[src/rtl/bus_tx_framer_pkg.sv]
// rtl/bus_tx_framer_pkg.sv - shared constants, header layout and FSM encoding for the bus tx framer
package bus_tx_framer_pkg;

    // Header byte layout: {op, src, dest, 2'b00}
    localparam int HDR_OP_HI  = 7;
    localparam int HDR_OP_LO  = 6;
    localparam int HDR_SRC_HI = 5;
    localparam int HDR_SRC_LO = 4;
    localparam int HDR_DST_HI = 3;
    localparam int HDR_DST_LO = 2;

    // Module IDs on the shared bus
    localparam logic [1:0] CTRL_ID = 2'b11;

    typedef enum logic [2:0] {
        ST_IDLE    = 3'd0,
        ST_HDR     = 3'd1,
        ST_PAYLOAD = 3'd2,
        ST_DONE    = 3'd3,
        ST_ABORT   = 3'd4
    } state_t;

    // Pack request fields into the header byte; the two low bits are reserved zeros
    function automatic logic [7:0] make_header(input logic [1:0] op,
                                               input logic [1:0] src,
                                               input logic [1:0] dst);
        logic [7:0] h;
        h = 8'h00;
        h[HDR_OP_HI:HDR_OP_LO]   = op;
        h[HDR_SRC_HI:HDR_SRC_LO] = src;
        h[HDR_DST_HI:HDR_DST_LO] = dst;
        return h;
    endfunction

endpackage

[src/rtl/bus_tx_framer_if.sv]
// rtl/bus_tx_framer_if.sv - request, payload-write, send and status signals of the framer
interface bus_tx_framer_if;

    logic       req_valid;
    logic       req_ready;
    logic [1:0] req_src;
    logic [1:0] req_dest;
    logic [1:0] req_op;
    logic [7:0] req_len;

    logic       wr_valid;
    logic       wr_ready;
    logic [7:0] wr_data;

    logic       send_valid;
    logic [7:0] send_data;
    logic       send_ready;

    logic       ack;
    logic       err;
    logic       busy;

    // Host side: issues requests and payload, drains the send stream
    modport master (
        output req_valid, req_src, req_dest, req_op, req_len,
        output wr_valid, wr_data,
        output send_ready,
        input  req_ready, wr_ready,
        input  send_valid, send_data,
        input  ack, err, busy
    );

    // Framer side
    modport slave (
        input  req_valid, req_src, req_dest, req_op, req_len,
        input  wr_valid, wr_data,
        input  send_ready,
        output req_ready, wr_ready,
        output send_valid, send_data,
        output ack, err, busy
    );

endinterface

[src/rtl/bus_tx_framer_fifo.sv]
// rtl/bus_tx_framer_fifo.sv - synchronous payload FIFO with flush and registered head
module bus_tx_framer_fifo #(
    parameter int DEPTH = 16,
    parameter int WIDTH = 8
) (
    input  logic             clk,
    input  logic             rst_n,
    input  logic             i_push,
    input  logic [WIDTH-1:0] i_data,
    input  logic             i_pop,
    input  logic             i_flush,
    output logic             o_full,
    output logic             o_empty,
    output logic [WIDTH-1:0] o_head
);

    localparam int AW = $clog2(DEPTH);

    logic [AW:0]      r_wr_ptr;
    logic [AW:0]      r_rd_ptr;
    logic [WIDTH-1:0] r_mem [DEPTH];
    logic             w_push_ok;
    logic             w_pop_ok;
    logic [AW-1:0]    w_wr_idx;

    // Extra pointer MSB distinguishes full from empty when the indices match
    assign o_empty   = (r_wr_ptr == r_rd_ptr);
    assign o_full    = (r_wr_ptr[AW] != r_rd_ptr[AW]) &&
                       (r_wr_ptr[AW-1:0] == r_rd_ptr[AW-1:0]);
    assign w_push_ok = i_push && !o_full;
    assign w_pop_ok  = i_pop && !o_empty && !i_flush;
    // A byte written during a flush survives as the first entry of the cleared FIFO
    assign w_wr_idx  = i_flush ? '0 : r_wr_ptr[AW-1:0];
    assign o_head    = r_mem[r_rd_ptr[AW-1:0]];

    // Pointer update: flush clears both, otherwise independent push/pop advance
    always_ff @(posedge clk or negedge rst_n) begin
        if (!rst_n) begin
            r_wr_ptr <= '0;
            r_rd_ptr <= '0;
        end else if (i_flush) begin
            r_rd_ptr <= '0;
            r_wr_ptr <= w_push_ok ? (AW+1)'(1) : '0;
        end else begin
            if (w_push_ok) r_wr_ptr <= r_wr_ptr + (AW+1)'(1);
            if (w_pop_ok)  r_rd_ptr <= r_rd_ptr + (AW+1)'(1);
        end
    end

    // Storage write; contents need no reset since pointers gate visibility
    always_ff @(posedge clk) begin
        if (w_push_ok) r_mem[w_wr_idx] <= i_data;
    end

endmodule

[src/rtl/bus_tx_framer.sv]
// rtl/bus_tx_framer.sv - framer emitting header plus payload bytes with ack and stall watchdog
module bus_tx_framer
    import bus_tx_framer_pkg::*;
#(
    parameter int FIFO_DEPTH = 16,
    parameter int TIMEOUT    = 255
) (
    input  logic           clk,
    input  logic           rst_n,
    bus_tx_framer_if.slave bus
);

    localparam int             WDW     = $clog2(TIMEOUT + 1);
    localparam logic [WDW-1:0] WD_LAST = WDW'(TIMEOUT - 1);

    state_t         r_state;
    state_t         w_state_next;
    logic [7:0]     r_hdr;
    logic [7:0]     r_remaining;
    logic [WDW-1:0] r_wdog;

    logic       w_accept;
    logic       w_wdog_expire;
    logic       w_send_valid;
    logic [7:0] w_send_data;
    logic       w_xfer;
    logic       w_pop;
    logic       w_flush;
    logic       w_ack;
    logic       w_err;
    logic       w_req_ready;

    logic       w_fifo_push;
    logic       w_fifo_full;
    logic       w_fifo_empty;
    logic [7:0] w_fifo_head;

    assign w_accept      = (r_state == ST_IDLE) && bus.req_valid;
    // This stall would be the TIMEOUT-th in a row, so leave for ABORT now
    assign w_wdog_expire = (r_wdog == WD_LAST);
    assign w_fifo_push   = bus.wr_valid && !w_fifo_full;

    bus_tx_framer_fifo #(
        .DEPTH (FIFO_DEPTH),
        .WIDTH (8)
    ) u_fifo (
        .clk     (clk),
        .rst_n   (rst_n),
        .i_push  (w_fifo_push),
        .i_data  (bus.wr_data),
        .i_pop   (w_pop),
        .i_flush (w_flush),
        .o_full  (w_fifo_full),
        .o_empty (w_fifo_empty),
        .o_head  (w_fifo_head)
    );

    // State register
    always_ff @(posedge clk or negedge rst_n) begin
        if (!rst_n) r_state <= ST_IDLE;
        else        r_state <= w_state_next;
    end

    // Next-state and per-state outputs
    always_comb begin
        w_state_next = r_state;
        w_send_valid = 1'b0;
        w_send_data  = 8'h00;
        w_xfer       = 1'b0;
        w_pop        = 1'b0;
        w_flush      = 1'b0;
        w_ack        = 1'b0;
        w_err        = 1'b0;
        w_req_ready  = 1'b0;
        case (r_state)
            ST_IDLE: begin
                w_req_ready = 1'b1;
                if (bus.req_valid) w_state_next = ST_HDR;
            end
            ST_HDR: begin
                w_send_valid = 1'b1;
                w_send_data  = r_hdr;
                w_xfer       = bus.send_ready;
                if (w_xfer)             w_state_next = (r_remaining != 8'd0) ? ST_PAYLOAD : ST_DONE;
                else if (w_wdog_expire) w_state_next = ST_ABORT;
            end
            ST_PAYLOAD: begin
                w_send_valid = !w_fifo_empty;
                w_send_data  = w_fifo_empty ? 8'h00 : w_fifo_head;
                w_xfer       = w_send_valid && bus.send_ready;
                w_pop        = w_xfer;
                if (w_xfer) begin
                    if (r_remaining == 8'd1) w_state_next = ST_DONE;
                end else if (w_wdog_expire) begin
                    w_state_next = ST_ABORT;
                end
            end
            ST_DONE: begin
                w_ack        = 1'b1;
                w_state_next = ST_IDLE;
            end
            ST_ABORT: begin
                w_ack        = 1'b1;
                w_err        = 1'b1;
                w_flush      = 1'b1;
                w_state_next = ST_IDLE;
            end
            default: w_state_next = ST_IDLE;
        endcase
    end

    // Header/length latch on accept, remaining-count and watchdog tracking while sending
    always_ff @(posedge clk or negedge rst_n) begin
        if (!rst_n) begin
            r_hdr       <= 8'h00;
            r_remaining <= 8'h00;
            r_wdog      <= '0;
        end else if (w_accept) begin
            r_hdr       <= make_header(bus.req_op, bus.req_src, bus.req_dest);
            r_remaining <= bus.req_len;
            r_wdog      <= '0;
        end else if (r_state == ST_HDR || r_state == ST_PAYLOAD) begin
            if (w_xfer) begin
                r_wdog <= '0;
                if (r_state == ST_PAYLOAD) r_remaining <= r_remaining - 8'd1;
            end else if (!w_wdog_expire) begin
                r_wdog <= r_wdog + WDW'(1);
            end
        end
    end

    assign bus.req_ready  = w_req_ready;
    assign bus.wr_ready   = !w_fifo_full;
    assign bus.send_valid = w_send_valid;
    assign bus.send_data  = w_send_data;
    assign bus.ack        = w_ack;
    assign bus.err        = w_err;
    assign bus.busy       = (r_state != ST_IDLE);

endmodule
[src/flat_wrapper.sv]
// flat-port wrapper written by rule: the top's interface ports become plain ports
module bus_tx_framer_flat import bus_tx_framer_pkg::*;
#(
    parameter int FIFO_DEPTH = 16,
    parameter int TIMEOUT    = 255
)
  (clk, rst_n, bus_req_valid, bus_req_src, bus_req_dest, bus_req_op, bus_req_len, bus_wr_valid, bus_wr_data, bus_send_ready, bus_req_ready, bus_wr_ready, bus_send_valid, bus_send_data, bus_ack, bus_err, bus_busy);
  bus_tx_framer_if bus_i ();
  input  logic clk;
  input  logic rst_n;
  input wire logic [$bits(bus_i.req_valid)-1:0] bus_req_valid;
  input wire logic [$bits(bus_i.req_src)-1:0] bus_req_src;
  input wire logic [$bits(bus_i.req_dest)-1:0] bus_req_dest;
  input wire logic [$bits(bus_i.req_op)-1:0] bus_req_op;
  input wire logic [$bits(bus_i.req_len)-1:0] bus_req_len;
  input wire logic [$bits(bus_i.wr_valid)-1:0] bus_wr_valid;
  input wire logic [$bits(bus_i.wr_data)-1:0] bus_wr_data;
  input wire logic [$bits(bus_i.send_ready)-1:0] bus_send_ready;
  output wire logic [$bits(bus_i.req_ready)-1:0] bus_req_ready;
  output wire logic [$bits(bus_i.wr_ready)-1:0] bus_wr_ready;
  output wire logic [$bits(bus_i.send_valid)-1:0] bus_send_valid;
  output wire logic [$bits(bus_i.send_data)-1:0] bus_send_data;
  output wire logic [$bits(bus_i.ack)-1:0] bus_ack;
  output wire logic [$bits(bus_i.err)-1:0] bus_err;
  output wire logic [$bits(bus_i.busy)-1:0] bus_busy;
  assign bus_i.req_valid = bus_req_valid;
  assign bus_i.req_src = bus_req_src;
  assign bus_i.req_dest = bus_req_dest;
  assign bus_i.req_op = bus_req_op;
  assign bus_i.req_len = bus_req_len;
  assign bus_i.wr_valid = bus_wr_valid;
  assign bus_i.wr_data = bus_wr_data;
  assign bus_i.send_ready = bus_send_ready;
  assign bus_req_ready = bus_i.req_ready;
  assign bus_wr_ready = bus_i.wr_ready;
  assign bus_send_valid = bus_i.send_valid;
  assign bus_send_data = bus_i.send_data;
  assign bus_ack = bus_i.ack;
  assign bus_err = bus_i.err;
  assign bus_busy = bus_i.busy;
  bus_tx_framer #(.FIFO_DEPTH(FIFO_DEPTH), .TIMEOUT(TIMEOUT)) u_core (.clk(clk), .rst_n(rst_n), .bus(bus_i));
endmodule
[config.mk]
export PLATFORM = ihp-sg13g2
export DESIGN_NAME = bus_tx_framer_flat
export DESIGN_NICKNAME = d
export VERILOG_FILES = /design/src/rtl/bus_tx_framer_pkg.sv /design/src/rtl/bus_tx_framer_if.sv /design/src/rtl/bus_tx_framer_fifo.sv /design/src/rtl/bus_tx_framer.sv /design/src/flat_wrapper.sv
export SDC_FILE = /design/constraint.sdc
export NUM_CORES = 1
export LEC_CHECK = 0
export BUFFER_PORTS_ARGS = -buffer_cell sg13g2_buf_1
export CAP_MARGIN = 25
export CORE_UTILIZATION = 66
export CTS_BUF_LIST = sg13g2_buf_8
export DETAILED_ROUTE_END_ITERATION = 8
export PLACE_DENSITY_LB_ADDON = 0.05
export SYNTH_ARGS = -nofsm -noshare
export SYNTH_HDL_FRONTEND = slang
export SYNTH_SLANG_ARGS = --single-unit
[constraint.sdc]
create_clock -name clk -period 3.1 [get_ports clk]
set_input_delay 0.155 -clock clk [delete_from_list [all_inputs] [get_ports clk]]
set_output_delay 0.155 -clock clk [all_outputs]
set_load 0.005 [all_outputs]
==> insert_results.sql <==
INSERT INTO impl_metrics (metric_group, metric, value, unit) VALUES
('setup_path', 'critPathRequiredTime', '2.94', 'ns'),
('min_path', 'timing.hold.worst_endpoint', 'u_core.r_remaining[7]$_DFFE_PN0P_', ''),
('finish', 'layout_overhead_on_the_synthesized_area', '13.5', '%'),
('cts', 'clock-root-buffer', 'buf_8', ''),
('cts', 'clkSlewWorstSetupHoldPaths', '0.02', 'ns'),
('min_path', 'worst_hold_path.num_cells', '3', ''),
('pwr', 'p_sw', '0.00198', 'W'),
('setup_path', 'worstSetupPathType', 'flip-flop to output pin', ''),
('setup_path', 'worstPathMaxFanout', '8', ''),
('synth', 'synth.yosys.warnings', '1', ''),
('pwr', 'ir_drop_worst_case_vdd', '7.41', 'mV'),
('placement', 'placed_cell_area', '15500', 'um2'),
('timing', 'timing_max_transition_violations_final', '0', ''),
('finish', 'n_antenna_cell', '0', ''),
('placement', 'detailed_place_hpwl', '17300', 'um'),
('routing', 'drt_iter0_drc', '338', ''),
('floorplan', 'die-height', '184', 'um'),
('placement', 'routabilityCongestion', '0.454', ''),
('synth', 'syn_area_per_cell', '23.6', 'um2'),
('global_routing', 'grt_antenna_before_repair', '0', ''),
('min_path', 'timing.hold.worst.start', 'bus_req_len[7]', ''),
('timing', 'rsz_0062_raised_after_global_routing', 'no', ''),
('cts', 'cts.sinks', '163', ''),
('cts', 'post_cts.repair.setup_buffers', '0', ''),
('floorplan', 'io-pin-count', '41', ''),
('pwr', 'p_int', '0.00671', 'W'),
('job', 'max_cap_violations', '0', ''),
('synth', 'post_syn_area', '14700', 'um2'),
('placement', 'place.detailed.instances', '771', ''),
('routing', 'routed_via_density', '6.13', ''),
('global_routing', 'first_global_vias', '5471', ''),
('timing', 'hold_violations', '0', ''),
('floorplan', 'num_tap_cells', '0', ''),
('timing', 'final_cycle_share', '72.7', '%'),
('setup_path', 'r2r_cells', '5', ''),
('pwr', 'clkPwrFrac', '20.3', '%'),
('run_status', 'failing_checks', 'max-fanout violations', ''),
('setup_path', 'timing.critical_path.from_type', 'flip-flop', ''),
('setup_path', 'crit_top_cell', 'buf_1', ''),
('setup_path', 'cp_data_arrival_time', '2.10', 'ns'),
('synth', 'postSynthRegisterBits', '163', ''),
('finish', 'post_route_cells_drive_above_1_share', '7.28', '%'),
('routing', 'drc_errors', '0', ''),
('pwr', 'power.density', '522', 'nW/um2'),
('pwr', 'p_leak', '454', 'nW'),
('global_routing', 'grt.overflow.total', '0', ''),
('cts', 'cts_hold_repair.buffers', '1', ''),
('finish', 'multiInputGateArea', '5860', 'um2'),
('finish', 'finalNetCount', '850', ''),
('finish', 'fin_util', '75.9', '%'),
('synth', 'synth_seq_area_share', '54.4', '%'),
('routing', 'routed-via-count', '5050', ''),
('finish', 'register_area', '7990', 'um2'),
('floorplan', 'die_w', '184', 'um'),
('floorplan', 'die-area', '33900', 'um2'),
('finish', 'final_common_cell', 'dfrbpq_1', ''),
('routing', 'detailedRoute.firstPassIterationCount', '4', ''),
('cts', 'clock_tree.buffer_depth', '3', ''),
('timing', 'timing.clock.skew', '0.00657', 'ns'),
('timing', 'finalSetupTns', '0', 'ns'),
('placement', 'port_buffers', '40', ''),
('run_status', 'run_status', 'complete, but fails checks', ''),
('setup_path', 'critical_path.cell_chain', 'buf_1, buf_1, mux4_1, mux4_1, and2_1, buf_1', ''),
('pwr', 'swShare', '22.8', '%'),
('setup_path', 'crit_path_top_delay_cell', 'buf_1', ''),
('setup_path', 'r2r_start', 'u_core.u_fifo.r_rd_ptr[0]$_DFFE_PN0P_', ''),
('global_routing', 'grt_max_degree', '17', ''),
('cts', 'h_tree_levels', '5', ''),
('floorplan', 'floorplan.rows', '39', ''),
('timing', 'drv_fanout', '1', ''),
('pwr', 'comb_power_share', '26.6', '%');
[power groups by stage]
stage | registers [W] | logic [W] | clock network [W]
2_1_floorplan | 0.00442 | 0.00207 | 0
3_3_place_gp | 0.00460 | 0.00223 | 0
3_5_place_dp | 0.00463 | 0.00229 | 0
4_1_cts | 0.00462 | 0.00231 | 0.00179
5_1_grt | 0.00469 | 0.00251 | 0.00189
6_report | 0.00461 | 0.00231 | 0.00177
[synth_stat cells (all sizes together)]
master | n | area share [%]
dfrbpq | 163 | 54
mux2 | 140 | 17
buf | 64 | 5.1
nand2 | 42 | 2.2
mux4 | 34 | 8.8
o21ai | 32 | 2.0
nor2 | 16 | 0.82
a21oi | 15 | 1.0
inv | 13 | 0.48
nor2b | 13 | 0.80
xor2 | 13 | 1.3
and2 | 12 | 0.74
nand2b | 11 | 0.68
nand3 | 10 | 0.62
a22oi | 9 | 0.67
xnor2 | 7 | 0.69
nor3 | 6 | 0.42
nand4 | 5 | 0.37
and3 | 3 | 0.26
nand3b | 3 | 0.26
nor4 | 3 | 0.37
or2 | 3 | 0.19
a221oi | 2 | 0.20
a21o | 1 | 0.087
and4 | 1 | 0.099
or4 | 1 | 0.099
tiehi | 1 | 0.049
[metrics by stage]
| step | hold slack (ns) | worst slack (ns) | power [W] |
|---|---|---|---|
| after floorplan | 0.251 | 1.68 | 0.00649 |
| after global placement | 0.300 | 1.13 | 0.00683 |
| after detailed placement | 0.310 | 1.05 | 0.00692 |
| after CTS | 0.000427 | 0.821 | 0.00872 |
| after global routing | 0.00132 | 0.712 | 0.00909 |
| final | 0.0163 | 0.846 | 0.00869 |
[metal layers]
layer	wire length (um)	GRT usage, %	vias up
Metal3	10600	15.7	76
Metal2	12500	23.9	2329
Metal5	0	0	-
Metal4	446	0.0927	0
Metal1	-	-	2645
[worst max-delay path, delay by kind of cell (launching register included)]
family                 cells  cell delay, ns
DFF                        1            0.34
and+or+nand+nor            1            0.09
buffers and inverters      3            0.86
muxes                      2            0.52
[worst max-delay path by stage]
stage / cells past startpoint / slack [ns] / start / endpoint
2_1_floorplan: 6 / 1.68 / u_core.u_fifo.r_rd_ptr[0]$_DFFE_PN0P_ / bus_send_data[0]
3_3_place_gp: 5 / 1.13 / u_core.u_fifo.r_rd_ptr[0]$_DFFE_PN0P_ / u_core.u_fifo.r_mem[1][7]$_DFFE_PP_
3_5_place_dp: 5 / 1.05 / u_core.u_fifo.r_rd_ptr[0]$_DFFE_PN0P_ / u_core.u_fifo.r_mem[1][3]$_DFFE_PP_
4_1_cts: 6 / 0.82 / u_core.u_fifo.r_rd_ptr[0]$_DFFE_PN0P_ / bus_send_data[1]
5_1_grt: 6 / 0.71 / u_core.u_fifo.r_rd_ptr[0]$_DFFE_PN0P_ / bus_send_data[0]
6_report: 6 / 0.85 / u_core.u_fifo.r_rd_ptr[0]$_DFFE_PN0P_ / bus_send_data[0]
[final cells by class]
type | count | share of cell area (%)
Sequential cell | 163 | 48.0
Multi-Input combinational cell | 382 | 35.2
Clock buffer | 49 | 6.94
Tie cell | 128 | 5.58
Timing Repair Buffer | 86 | 3.80
Inverter | 13 | 0.425
Clock inverter | 3 | 0.0981
[cell families after synthesis]
kind of cell	count (synthesis)	share of synthesized area, %
compound gates	59	3.93
xor+xnor	20	1.98
flops	163	54.4
buf+inv	77	5.60
other cells	1	0.0495
simple gates	129	7.90
mux	174	26.1
[sequential cells by signal (all words and copies together) (netlist names)]
name                    flops
u_core.u_fifo.r_mem       128
u_core.r_wdog               8
u_core.u_fifo.r_rd_ptr      5
u_core.r_remaining          8
u_core.r_state              3
u_core.u_fifo.r_wr_ptr      5
u_core.r_hdr                6
No activity file was read; power rests on OpenSTA's default activity.
